$ cat src/rtl/acc_pkg.sv
// acc_pkg: shared types and defaults for the accelerator memory arbiter.
//   state_t     - arbiter FSM states
//   DEF_*       - default parameter values used by acc_mem_arbiter
//   CNT_W       - read-latency counter width (latency range 1..15)
//   idx_w()     - index width for a requester count (never below 1)
package acc_pkg;

  localparam int DEF_NUM_ACC        = 4;
  localparam int DEF_ADDR_W         = 16;
  localparam int DEF_RD_DATA_W      = 512;
  localparam int DEF_WR_DATA_W      = 32;
  localparam int DEF_MEM_RD_LATENCY = 1;
  localparam int CNT_W              = 4;

  typedef enum logic [1:0] {
    IDLE    = 2'd0,
    ISSUE   = 2'd1,
    WAIT_RD = 2'd2,
    DONE    = 2'd3
  } state_t;

  function automatic int idx_w(input int n);
    return (n > 1) ? $clog2(n) : 1;
  endfunction

endpackage

$ cat src/rtl/acc_rr_picker.sv
// acc_rr_picker: combinational round-robin selector.
//   req     - request vector, one bit per requester
//   ptr     - highest-priority requester this round
//   grant   - index of the first requesting slot at or after ptr (wraps)
//   any_req - at least one request bit set
module acc_rr_picker
  import acc_pkg::*;
#(
  parameter int NUM_ACC = DEF_NUM_ACC,
  parameter int IDX_W   = idx_w(NUM_ACC)
) (
  input  logic [NUM_ACC-1:0] req,
  input  logic [IDX_W-1:0]   ptr,
  output logic [IDX_W-1:0]   grant,
  output logic               any_req
);

  int               c;
  logic [IDX_W-1:0] ci;
  logic             found;

  // Walk the slots starting at ptr; the first request seen wins.
  always_comb begin
    grant = '0;
    found = 1'b0;
    c     = 0;
    ci    = '0;
    for (int i = 0; i < NUM_ACC; i++) begin
      c = int'(ptr) + i;
      if (c >= NUM_ACC) c = c - NUM_ACC;
      ci = IDX_W'(c);
      if (!found && req[ci]) begin
        found = 1'b1;
        grant = ci;
      end
    end
  end

  assign any_req = |req;

endmodule

$ cat src/rtl/acc_mem_arbiter.sv
// acc_mem_arbiter: shares one memory port among NUM_ACC accelerators.
// One transaction at a time: IDLE picks a requester round-robin, ISSUE drives
// the memory command for one cycle, WAIT_RD counts out the read latency and
// captures the line, DONE pulses the one-hot completion and advances rr_ptr.
// Ports:
//   clk, rst_n          - clock, synchronous active-low reset
//   cpu_busy            - CPU owns memory; blocks new grants (IDLE only)
//   acc_read_en/addr    - per-accelerator read request (level) and address
//   acc_write_en/addr/data - per-accelerator write request, address, data
//   acc_read_data       - captured read line, shared by all accelerators
//   acc_read_data_valid - one-hot read completion pulse
//   acc_write_done      - one-hot write completion pulse
//   mem_en/we/addr/wr_data - memory command, nonzero only in ISSUE
//   mem_rd_data         - memory read return, MEM_RD_LATENCY after mem_en
module acc_mem_arbiter
  import acc_pkg::*;
#(
  parameter int NUM_ACC        = DEF_NUM_ACC,
  parameter int ADDR_W         = DEF_ADDR_W,
  parameter int RD_DATA_W      = DEF_RD_DATA_W,
  parameter int WR_DATA_W      = DEF_WR_DATA_W,
  parameter int MEM_RD_LATENCY = DEF_MEM_RD_LATENCY  // 1..15
) (
  input  logic                          clk,
  input  logic                          rst_n,
  input  logic                          cpu_busy,
  input  logic [NUM_ACC-1:0]            acc_read_en,
  input  logic [NUM_ACC*ADDR_W-1:0]     acc_read_addr,
  input  logic [NUM_ACC-1:0]            acc_write_en,
  input  logic [NUM_ACC*ADDR_W-1:0]     acc_write_addr,
  input  logic [NUM_ACC*WR_DATA_W-1:0]  acc_write_data,
  output logic [RD_DATA_W-1:0]          acc_read_data,
  output logic [NUM_ACC-1:0]            acc_read_data_valid,
  output logic [NUM_ACC-1:0]            acc_write_done,
  output logic                          mem_en,
  output logic                          mem_we,
  output logic [ADDR_W-1:0]             mem_addr,
  output logic [WR_DATA_W-1:0]          mem_wr_data,
  input  logic [RD_DATA_W-1:0]          mem_rd_data
);

  localparam int IDX_W = idx_w(NUM_ACC);

  state_t                 state_q, state_d;
  logic [IDX_W-1:0]       idx_q, idx_d;
  logic [IDX_W-1:0]       rr_ptr_q, rr_ptr_d;
  logic                   op_we_q, op_we_d;
  logic [ADDR_W-1:0]      addr_q, addr_d;
  logic [WR_DATA_W-1:0]   wdata_q, wdata_d;
  logic [CNT_W-1:0]       cnt_q, cnt_d;
  logic [RD_DATA_W-1:0]   rd_data_q, rd_data_d;

  logic [NUM_ACC-1:0]     req_any;
  logic [IDX_W-1:0]       pick_idx;
  logic                   pick_any;

  // Unpacked views of the packed per-accelerator buses.
  logic [ADDR_W-1:0]      rd_addr_a [NUM_ACC];
  logic [ADDR_W-1:0]      wr_addr_a [NUM_ACC];
  logic [WR_DATA_W-1:0]   wr_data_a [NUM_ACC];

  for (genvar g = 0; g < NUM_ACC; g++) begin : g_unpack
    assign rd_addr_a[g] = acc_read_addr[g*ADDR_W +: ADDR_W];
    assign wr_addr_a[g] = acc_write_addr[g*ADDR_W +: ADDR_W];
    assign wr_data_a[g] = acc_write_data[g*WR_DATA_W +: WR_DATA_W];
  end

  assign req_any = acc_read_en | acc_write_en;

  acc_rr_picker #(
    .NUM_ACC (NUM_ACC),
    .IDX_W   (IDX_W)
  ) u_picker (
    .req     (req_any),
    .ptr     (rr_ptr_q),
    .grant   (pick_idx),
    .any_req (pick_any)
  );

  always_ff @(posedge clk) begin
    if (!rst_n) begin
      state_q   <= IDLE;
      idx_q     <= '0;
      rr_ptr_q  <= '0;
      op_we_q   <= 1'b0;
      addr_q    <= '0;
      wdata_q   <= '0;
      cnt_q     <= '0;
      rd_data_q <= '0;
    end else begin
      state_q   <= state_d;
      idx_q     <= idx_d;
      rr_ptr_q  <= rr_ptr_d;
      op_we_q   <= op_we_d;
      addr_q    <= addr_d;
      wdata_q   <= wdata_d;
      cnt_q     <= cnt_d;
      rd_data_q <= rd_data_d;
    end
  end

  always_comb begin
    state_d             = state_q;
    idx_d               = idx_q;
    rr_ptr_d            = rr_ptr_q;
    op_we_d             = op_we_q;
    addr_d              = addr_q;
    wdata_d             = wdata_q;
    cnt_d               = cnt_q;
    rd_data_d           = rd_data_q;
    mem_en              = 1'b0;
    mem_we              = 1'b0;
    mem_addr            = '0;
    mem_wr_data         = '0;
    acc_read_data_valid = '0;
    acc_write_done      = '0;

    unique case (state_q)
      IDLE: begin
        if (!cpu_busy && pick_any) begin
          // Write wins when the picked accelerator asserts both.
          idx_d   = pick_idx;
          op_we_d = acc_write_en[pick_idx];
          addr_d  = acc_write_en[pick_idx] ? wr_addr_a[pick_idx] : rd_addr_a[pick_idx];
          wdata_d = acc_write_en[pick_idx] ? wr_data_a[pick_idx] : '0;
          state_d = ISSUE;
        end
      end
      ISSUE: begin
        mem_en      = 1'b1;
        mem_we      = op_we_q;
        mem_addr    = addr_q;
        mem_wr_data = wdata_q;
        if (op_we_q) begin
          state_d = DONE;
        end else begin
          cnt_d   = CNT_W'(MEM_RD_LATENCY);
          state_d = WAIT_RD;
        end
      end
      WAIT_RD: begin
        cnt_d = cnt_q - CNT_W'(1);
        // <= 1 rather than == 1 so a bad latency of 0 cannot hang here.
        if (cnt_q <= CNT_W'(1)) begin
          rd_data_d = mem_rd_data;
          state_d   = DONE;
        end
      end
      DONE: begin
        if (op_we_q) acc_write_done[idx_q]      = 1'b1;
        else         acc_read_data_valid[idx_q] = 1'b1;
        rr_ptr_d = (idx_q == IDX_W'(NUM_ACC - 1)) ? '0 : idx_q + IDX_W'(1);
        state_d  = IDLE;
      end
      default: state_d = IDLE;
    endcase
  end

  assign acc_read_data = rd_data_q;

endmodule
$ cat config.mk
export PLATFORM = asap7
export DESIGN_NAME = acc_mem_arbiter
export DESIGN_NICKNAME = d
export VERILOG_FILES = /design/src/rtl/acc_pkg.sv /design/src/rtl/acc_rr_picker.sv /design/src/rtl/acc_mem_arbiter.sv
export SDC_FILE = /design/constraint.sdc
export NUM_CORES = 1
export LEC_CHECK = 0
export BUFFER_PORTS_ARGS = -buffer_cell BUFx2_ASAP7_75t_R
export CORE_AREA = 1 1 45.6 45.8
export CORNER = BC
export CTS_CLUSTER_SIZE = 10
export DETAILED_ROUTE_END_ITERATION = 12
export DIE_AREA = 0 0 46.6 46.8
export GPL_TIMING_DRIVEN = 1
export HOLD_SLACK_MARGIN = 15.0
export PLACE_DENSITY_LB_ADDON = 0.15
export REMOVE_ABC_BUFFERS = 1
export SLEW_MARGIN = 20
export SYNTH_ARGS = -nofsm -noshare
export SYNTH_HDL_FRONTEND = slang
export SYNTH_SLANG_ARGS = --single-unit
$ cat constraint.sdc
# times in ps, capacitances in fF
create_clock -name clk -period 252 [get_ports clk]
set_clock_uncertainty 5 [all_clocks]
set_input_delay 12.6 -clock clk [delete_from_list [all_inputs] [get_ports clk]]
set_output_delay 12.6 -clock clk [all_outputs]
set_load 2 [all_outputs]
==> results of run 1 <==
-- sequential cells by signal (all words and copies together), names as in the netlist --
register,count
op_we_q,1
addr_q,16
state_q,2
rr_ptr_q,2
acc_read_data,512
wdata_q,32
idx_q,2
cnt_q,4
-- layout by cell type, fill, tap and decap left out, drive strengths merged, types with 20 or more instances in the layout --
cell    netlist  routed
AND2         41      41
INV         573     574
AOI21        49      49
NOR2         86      86
OAI22        32      32
BUF         305    3600
DFFHQN      571     571
AOI211       35      35
AO21        630     630
OA211       598     598
NAND2        20      20
-- critical path: stages (launching register included) --
cell and delay [ps]:
DFFHQNx1 41, INVx1 14, AND2x6 24, BUFx3 20, BUFx6f 18, AO21x1 34, OA211x2 25, BUFx2 14
-- area by class of cell --
type | count | area share (%)
clock inverter | 7 | 0.4090
sequential | 571 | 25.11
timing repair buffer | 3532 | 40.01
multi-input combinational | 1544 | 24.59
clock buffer | 68 | 4.272
tap | 413 | 1.816
inverter | 573 | 3.784
-- routing by layer --
metal | GRT usage, % | vias to the layer above | share of wire (%)
M1 | - | 16800 | -
M2 | 19.30 | 22750 | 35
M3 | 17.29 | 2829 | 44
M4 | 5.937 | 972 | 13
M5 | 5.368 | 2 | 8.1
M6 | 0.03414 | 0 | 0.016
M7 | 0 | - | 0
-- power by group --
part	internal (mW)	switching (mW)
combinational	2.28	2.01
sequential	4.16	0.137
clock	3.45	1.66
-- per-stage QoR --
step / area (um2) / std cells / util [%]
6_report: 663.1 / 6708 / 33.41
3_5_place_dp: 477.9 / 4565 / 24.08
3_3_place_gp: 477.9 / 4565 / 24.08
2_1_floorplan: 353.0 / 2688 / -
4_1_cts: 581.2 / 5586 / 29.28
5_1_grt: 663.1 / 6708 / 33.41
-- final timing paths --
kind / end / slack, ps / startpoint
worst min register to register: wdata_q[8] / 32 / wdata_q[8]
worst max register to register: acc_read_data[311] / -0.9 / state_q[1]
worst max-delay path: acc_read_data[311] / -0.9 / state_q[1]
worst min-delay path: wdata_q[7] / -41 / acc_write_data[7]
-- cells by family after synthesis --
logic type / count (synthesis)
AOI/OAI and AO/OA: 1376
buffers and inverters: 878
DFF: 571
and+or+nand+nor: 167
xor gates and xnor gates: 1
-- repair_timing --
action / in CTS / in global routing
pin swaps: 3 / 2
hold endpoints to repair: 566 / 564
hold buffers: 932 / 1119
resized for setup: 73 / 4
setup endpoints to repair: 51 / 36
setup buffers: 10 / 3
gates cloned: 4 / 0
==> flow_summary_export.csv, run 1 <==
group,metric,value,unit
cells_and_area,fin_nets,7068,
detailed_routing,m4_length,2451,um
yosys,synth_warnings,1,
global_route,grt.overflow.total,0,
floorplan,die_h,46.80,um
worst_setup_path,critPathCaptureType,"flip-flop",
yosys,synth_adder_area_share,0,%
clocking,clock-root-buffer,"BUFx16f",
timing,rsz0062_at_grt,"yes",
yosys,synth_commonest_cells,"AO21x1 (630), OA211x2 (598), INVx1 (573)",
floorplan,start_util,18.92,%
worst_setup_path,cp_data_arrival_time,320,ps
timing,timing.final.ws_setup,-0.8878,ps
worst_setup_path,cp-start-kind,"flip-flop",
yosys,synth_top_cell_by_area,"DFFHQNx1",
place,gp_congestion,0.6028,
yosys,syn_area_per_cell,0.1255,um2
detailed_routing,dr.first_iter.drc_count,806,
timing,max_slew_margin,44.37,%
min_path,hold-path-cell-count,4,
floorplan,die_x,46.60,um
yosys,yosys.area.top_type_share,44.34,%
run_status,status,"complete, but fails checks",
yosys,synth_seq_cells,571,
detailed_routing,remaining_drc_errors,0,
timing,worstMarginPinSlew,178.0,ps
detailed_routing,via_per_inst,6.462,
detailed_routing,dr_wl_m3,8392,um
floorplan,io_pins,1349,
clocking,cts.clk_slew.worst_paths,10,ps
cells_and_area,n_fill_cell,9703,
timing,hold_viol_final,360,
yosys,async_reset_ff_share,0,%
cells_and_area,multi_input_area,163.1,um2
power_and_ir_drop,p_per_area,20660,nW/um2
power_and_ir_drop,power,13.70,mW
clocking,cts_num_sinks,571,
detailed_routing,totalWireLength,19080,um
detailed_routing,m2Wirelength,6686,um
worst_setup_path,cp_max_fo,71,
clocking,cts_max_path_buffers,3,
detailed_routing,wire_per_inst,2.844,um
worst_setup_path,cp_data_required_time,319,ps
place,place_ws,9.637,ps
timing,period_share,100.4,%
timing,drv_slew,0,
timing,max_freq,3.954,GHz
yosys,synth-simple-area-share,3.937,%
clocking,cts.htree.levels,3,
timing,fin_hold_ws,-41.45,ps
worst_setup_path,reg2reg_depth,7,
yosys,netlist_instances,2993,
floorplan,rows,165,
cells_and_area,seqCellArea,166.5,um2
run,cap_viol_max_count,0,
yosys,synth_cell_types,26,
yosys,seq_area_frac_synth,44.34,%
yosys,synth_comb_area_leader,"compound AO/OA/AOI/OAI gates",
yosys,synth_xor_area_share,0.04271,%
clocking,insertion_delay,77,ps
yosys,netlist_area,375.5,um2
detailed_routing,antenna_left,0,
detailed_routing,via_count,43350,
timing,min_period,252.9,ps
timing,fin_tns_setup,-0.8878,ps
worst_setup_path,path_class,"reg2reg",
cells_and_area,area_delta_synth_final,76.61,%
min_path,min_path_type,"in2reg",
global_route,grt_max_degree,76,
yosys,synth-compound-area-share,39.01,%
global_route,grt_use_total,9.644,%
cells_and_area,drive_gt1_share,68.07,%
detailed_routing,dr.pass1.iters,4,
timing,setup_viol,1,
clocking,cts_tree,"built",
place,dp.final_hpwl,13980,um
floorplan,coreArea,1985,um2
power_and_ir_drop,max-vdd-ir-drop,0.008822,V
yosys,synth-main-ff-cell,"DFFHQNx1",
place,port_buffers,1348,
power_and_ir_drop,power.leakage,434.1,nW
global_route,grt_pass1_wl,24790,um
clocking,cts_buffers,67,
global_route,grt_pass1_vias,35140,
floorplan,die-area,2181,um2
cells_and_area,antennaDiodeCount,0,
yosys,yosys-top-cells-area,"DFFHQNx1 (44%), OA211x2 (19%), AO21x1 (15%)",
run_status,violations,"negative hold slack, negative setup slack",
yosys,synth_most_common_cell,"AO21x1",
Note: power is estimated with default switching activity, not from simulation.
==> inputs of run 2 (changes only) <==
--- a/config.mk
+++ b/config.mk
@@ -13,6 +13,7 @@
 export DIE_AREA = 0 0 46.6 46.8
 export GPL_TIMING_DRIVEN = 1
 export HOLD_SLACK_MARGIN = 15.0
+export MAX_ROUTING_LAYER = M5
 export PLACE_DENSITY_LB_ADDON = 0.15
 export REMOVE_ABC_BUFFERS = 1
 export SLEW_MARGIN = 20
==> run 2 against run 1 <==
Compared with the run above:
- the flow still finishes with violations (negative hold slack, negative setup slack)
- fmax is 0.23% lower
- sequential cell count stayed put
- die area stayed put
- via count is 0.63% lower
- count of clock-buffer cells in the layout is 1 higher
==> flow_summary_export.csv, run 2 (synthesis gave the netlist of run 1 again) <==
group,metric,value,unit
cells_and_area,antennaDiodeCount,0,
cells_and_area,fin_nets,7068,
timing,setup_viol,9,
global_route,grt_pass1_vias,35010,
run_status,violations,"negative hold slack, negative setup slack",
worst_setup_path,cp_data_arrival_time,317,ps
cells_and_area,fin_util,33.48,%
detailed_routing,via_count,43080,
detailed_routing,dr.pass1.iters,4,
detailed_routing,wire_per_inst,2.831,um
power_and_ir_drop,power,13.78,mW
clocking,cts_max_path_buffers,3,
floorplan,die-area,2181,um2
clocking,clock-root-buffer,"BUFx16f",
worst_setup_path,cp_max_fo,72,
min_path,min_path_type,"in2reg",
clocking,cts.clk_slew.worst_paths,10,ps
place,port_buffers,1348,
global_route,grt.overflow.total,0,
run_status,status,"complete, but fails checks",
cells_and_area,largest_reg_flops,512,
power_and_ir_drop,power.leakage,436.2,nW
timing,fin_tns_setup,-8.706,ps
worst_setup_path,cp_cell_sequence,"AND3x4 > BUFx3 > BUFx6f > BUFx16f > AO21x1 > OA211x2",
worst_setup_path,crit_slowest_cell,"DFFHQNx1",
timing,worstMarginPinSlew,166.9,ps
timing,max_slew_margin,47.84,%
worst_setup_path,rrSetupSlack,-1,ps
worst_setup_path,r2r-start,"cnt_q[1]",
cells_and_area,layout_common_cells,"BUFx2 (3360), AO21x1 (630), OA211x2 (598)",
floorplan,start_util,18.92,%
worst_setup_path,worstSetupEndpoint,"acc_read_data[258]",
detailed_routing,via_per_inst,6.421,
global_route,grt_pass1_wl,24760,um
detailed_routing,antenna_left,0,
place,dp.final_hpwl,13990,um
power_and_ir_drop,p_per_area,20740,nW/um2
timing,period_share,100.6,%
detailed_routing,totalWireLength,18990,um
detailed_routing,m4_length,2241,um
timing,rsz0062_at_grt,"yes",
cells_and_area,area_delta_synth_final,76.96,%
timing,fin_hold_ws,-40.93,ps
worst_setup_path,cp_data_required_time,315,ps
floorplan,coreArea,1985,um2
floorplan,rows,165,
worst_setup_path,r2r-end,"acc_read_data[258]",
cells_and_area,drive_gt1_share,68.23,%
detailed_routing,m2Wirelength,6896,um
timing,drv_slew,0,
timing,timing.final.ws_setup,-1.460,ps
clocking,cts_buffers,67,
clocking,cts.htree.levels,3,
timing,max_freq,3.945,GHz
global_route,grt_use_total,12.51,%
place,gp_congestion,0.6626,
cells_and_area,layout_commonest_cell,"BUFx2",
detailed_routing,dr.first_iter.drc_count,871,
clocking,cts_tree,"built",
run,cap_viol_max_count,0,
worst_setup_path,crit_start,"cnt_q[1]",
min_path,min_from,"acc_write_data[10]",
clocking,cts_num_sinks,571,
timing,hold_viol_final,365,
clocking,insertion_delay,74,ps
worst_setup_path,path_class,"reg2reg",
floorplan,die_x,46.60,um
floorplan,io_pins,1349,
detailed_routing,remaining_drc_errors,0,
worst_setup_path,critPathCaptureType,"flip-flop",
global_route,grt_max_degree,110,
power_and_ir_drop,max-vdd-ir-drop,0.007848,V
worst_setup_path,cp-start-kind,"flip-flop",
timing,min_period,253.5,ps
worst_setup_path,cpPeakStageDelay,43,ps
worst_setup_path,reg2reg_depth,6,
detailed_routing,dr_wl_m3,8497,um
floorplan,die_h,46.80,um
==> run 2: worst min path at each step <==
stage,to,slack (ps),cells past startpoint
floorplan,cnt_q[1],8,1
global placement,acc_read_data[446],30,2
detailed placement,acc_read_data[45],30,2
CTS,acc_read_data[131],-65,2
global route,wdata_q[10],-47,4
finish,wdata_q[10],-41,4
==> run 2: where the power goes <==
group	switching [mW]	internal, mW	leakage [nW]	total (mW)
Sequential	0.140	4.16	93.5	4.30
Clock	1.66	3.49	31.4	5.15
Combinational	2.02	2.31	311	4.33
Total	3.82	9.96	436	13.8
==> run 2: metrics by stage <==
step	area [um2]	cells	hold slack, ps	setup slack [ps]
after global routing	664.4	6709	-47.44	-1.308
after detailed placement	477.5	4567	30.08	7.972
after CTS	582.2	5588	-64.93	-4.847
after floorplan	353.0	2688	7.833	-3132
final	664.4	6709	-40.93	-1.460
after global placement	477.5	4567	29.98	10.93
==> run 2: cell type report <==
type | instances | area (um2)
Sequential cell | 571 | 166.5
Tap cell | 413 | 12.04
Multi-Input combinational cell | 1544 | 163.7
Inverter | 573 | 25.09
Clock buffer | 69 | 28.77
Clock inverter | 7 | 2.654
Fill cell | 9725 | 1320
Timing Repair Buffer | 3532 | 265.7
==> run 2: critical path, delay by kind of cell, from the launching register on <==
family	cells	cell delay (ps)
buffers and inverters	3	52
and+or+nand+nor	1	28
DFF	1	43
AOI/OAI and AO/OA	2	63
==> run 2: repair_timing <==
action | CTS | global route
hold buffers | 932 | 1119
pin swaps | 3 | 3
hold endpoints to repair | 567 | 563
cloned | 6 | 0
setup buffers | 7 | 1
resized for setup | 90 | 6
setup endpoints to repair | 51 | 66
==> run 2: metal layers <==
metal	up-vias	global-route usage [%]	part of all wire, %
M5	0	4.721	7.2
M1	16800	-	-
M7	-	-	0
M3	2827	17.69	45
M6	0	-	0
M4	968	5.006	12
M2	22480	20.18	36
==> inputs of run 3 (changes only) <==
--- a/config.mk
+++ b/config.mk
@@ -14,7 +14,7 @@
 export GPL_TIMING_DRIVEN = 1
 export HOLD_SLACK_MARGIN = 15.0
 export MAX_ROUTING_LAYER = M5
-export PLACE_DENSITY_LB_ADDON = 0.15
+export PLACE_DENSITY_LB_ADDON = 0.05
 export REMOVE_ABC_BUFFERS = 1
 export SLEW_MARGIN = 20
 export SYNTH_ARGS = -nofsm -noshare
==> run 3 against run 2 <==
Compared with the run above:
- the run ends with negative hold slack unresolved
- final cell count grew 0.31%
- fmax grew 4.4%
- die area is the same
- largest cell class unchanged
- largest power group unchanged
==> flow_summary_export.csv, run 3 (synthesis gave the netlist of run 1 again) <==
group,metric,value,unit
detailed_routing,wire_per_inst,2.995,um
cells_and_area,fin_nets,7089,
detailed_routing,dr.pass1.iters,4,
clocking,cts_tree,"built",
run_status,status,"complete, but fails checks",
floorplan,io_pins,1349,
global_route,use_m4,5.677,%
timing,drv_slew,0,
power_and_ir_drop,seq_power_share,31.3,%
global_route,grt_max_degree,88,
worst_setup_path,cp-start-kind,"flip-flop",
power_and_ir_drop,pwr-share-comb,31.5,%
timing,max_slew_margin,51.77,%
cells_and_area,multi_input_area,162.4,um2
clocking,cts_num_sinks,571,
floorplan,die_x,46.60,um
timing,setup_viol,0,
worst_setup_path,cpPeakStageDelay,42,ps
clocking,cts.htree.levels,3,
timing,min_period,242.7,ps
min_path,min_path_type,"in2reg",
timing,fin_hold_ws,-39.27,ps
detailed_routing,antenna_left,0,
detailed_routing,totalWireLength,20160,um
timing,timing.final.ws_setup,9.280,ps
floorplan,die_h,46.80,um
cells_and_area,instances_no_fill,6730,
power_and_ir_drop,p_switching,3.838,mW
detailed_routing,via_per_inst,6.452,
worst_setup_path,cp_max_fo,6,
global_route,grt_use_m3,18.50,%
detailed_routing,via_count,43430,
cells_and_area,layout_common_cells,"BUFx2 (3382), AO21x1 (630), OA211x2 (598)",
place,place_ws,10.18,ps
global_route,grt_pass1_wl,26060,um
power_and_ir_drop,p_per_area,20670,nW/um2
worst_setup_path,cp_data_arrival_time,225,ps
worst_setup_path,cp_data_required_time,234,ps
worst_setup_path,crit_slowest_cell,"DFFHQNx1",
cells_and_area,layout_commonest_cell,"BUFx2",
power_and_ir_drop,pwr-share-clk,37.2,%
power_and_ir_drop,swShare,27.90,%
place,dp.final_hpwl,14910,um
cells_and_area,area_delta_synth_final,77.19,%
timing,period_share,96.32,%
detailed_routing,dr.first_iter.drc_count,769,
timing,max_freq,4.120,GHz
cells_and_area,n_fill_cell,10100,
timing,worstMarginPinSlew,154.3,ps
place,dpl.cell_count,4574,
clocking,insertion_delay,76,ps
place,gp_congestion,0.6544,
worst_setup_path,cp_top_family,"buffers and inverters",
power_and_ir_drop,power.leakage,437.0,nW
place,port_buffers,1348,
detailed_routing,remaining_drc_errors,0,
clocking,clock-root-buffer,"BUFx16f",
global_route,grt_util_m2,22.01,%
timing,fin_tns_setup,0,ps
cells_and_area,antennaDiodeCount,0,
global_route,grt.overflow.total,0,
clocking,cts_max_path_buffers,3,
worst_setup_path,crit_top_cell,"BUFx6f",
power_and_ir_drop,max-vdd-ir-drop,0.008852,V
worst_setup_path,critPathCaptureType,"output pin",
cells_and_area,seqCellArea,166.5,um2
global_route,grt_pass1_vias,35350,
power_and_ir_drop,internal_power,9.914,mW
timing,hold_viol_final,336,
floorplan,coreArea,1985,um2
clocking,cts_buffers,67,
global_route,grt_use_total,13.28,%
run,cap_viol_max_count,0,
worst_setup_path,critPathBufInv,5,
global_route,grt_most_used_layer,"M2",
run_status,violations,"negative hold slack",
cells_and_area,drive_gt1_share,67.98,%
worst_setup_path,path_class,"reg2out",
floorplan,rows,165,
timing,rsz0062_at_grt,"yes",
floorplan,die-area,2181,um2
cells_and_area,largest_reg_flops,512,
worst_setup_path,cp_cell_sequence,"BUFx6f > INVx4 > NAND2x2 > BUFx6f > BUFx12f > NOR2x2 > BUFx6f",
floorplan,start_util,18.92,%
clocking,cts.clk_slew.worst_paths,11,ps
-- run 3: metrics by stage --
| stage | total power, mW | area [um2] | hold slack (ps) | util (%) |
|---|---|---|---|---|
| finish | 13.75 | 665.3 | -39.27 | 33.52 |
| global route | 14.18 | 665.3 | -46.93 | 33.52 |
| CTS | 13.46 | 582.3 | -62.49 | 29.34 |
| detailed placement | 7.954 | 479.9 | 30.12 | 24.18 |
| global placement | 7.974 | 479.9 | 30.09 | 24.18 |
| floorplan | 6.220 | 353.0 | 7.833 | - |
-- run 3: timing repair --
item                                    CTS  global route
endpoints found under the setup margin   53            87
setup buffers                            13             4
hold endpoints to repair                569           564
hold buffers                            935          1125
gates cloned                              2             1
gates resized for setup                  58             6
pin swaps                                 3             9
-- run 3: area by class of cell --
cell class / instances / area share (%)
repair buffers: 3553 / 40.33
flip-flops and latches: 571 / 25.03
multi-input cells: 1544 / 24.41
clock buffers: 68 / 4.258
inverters: 573 / 3.774
well taps: 413 / 1.810
clock inverters: 8 / 0.3945
-- run 3: final timing paths --
check	startpoint	endpoint	slack (ps)	cells past startpoint
min	acc_write_data[31]	wdata_q[31]	-39	4
min reg2reg	wdata_q[28]	wdata_q[28]	32	1
max reg2reg	rr_ptr_q[0]	wdata_q[1]	14	8
max	state_q[0]	mem_addr[15]	9	7
-- run 3: tightest hold or removal path: stages --
cell      delay [ps]
BUFx2             11
AOI211x1           9
AO21x1            12
OAI22x1            6
-- run 3: power groups by stage --
stage / Sequential [mW] / Clock (mW) / Combinational [mW]
finish: 4.30 / 5.12 / 4.33
global route: 4.31 / 5.33 / 4.54
CTS: 4.30 / 5.20 / 3.96
detailed placement: 4.39 / 0 / 3.57
global placement: 4.39 / 0 / 3.58
floorplan: 4.23 / 0 / 1.99
-- run 3: per-layer routing --
metal	share of wire [%]	vias to the layer above	routed length [um]
M6	0	0	0
M1	-	16840	-
M5	6.7	0	1341
M2	38	23000	7650
M4	11	892	2294
M7	0	-	0
M3	44	2688	8871
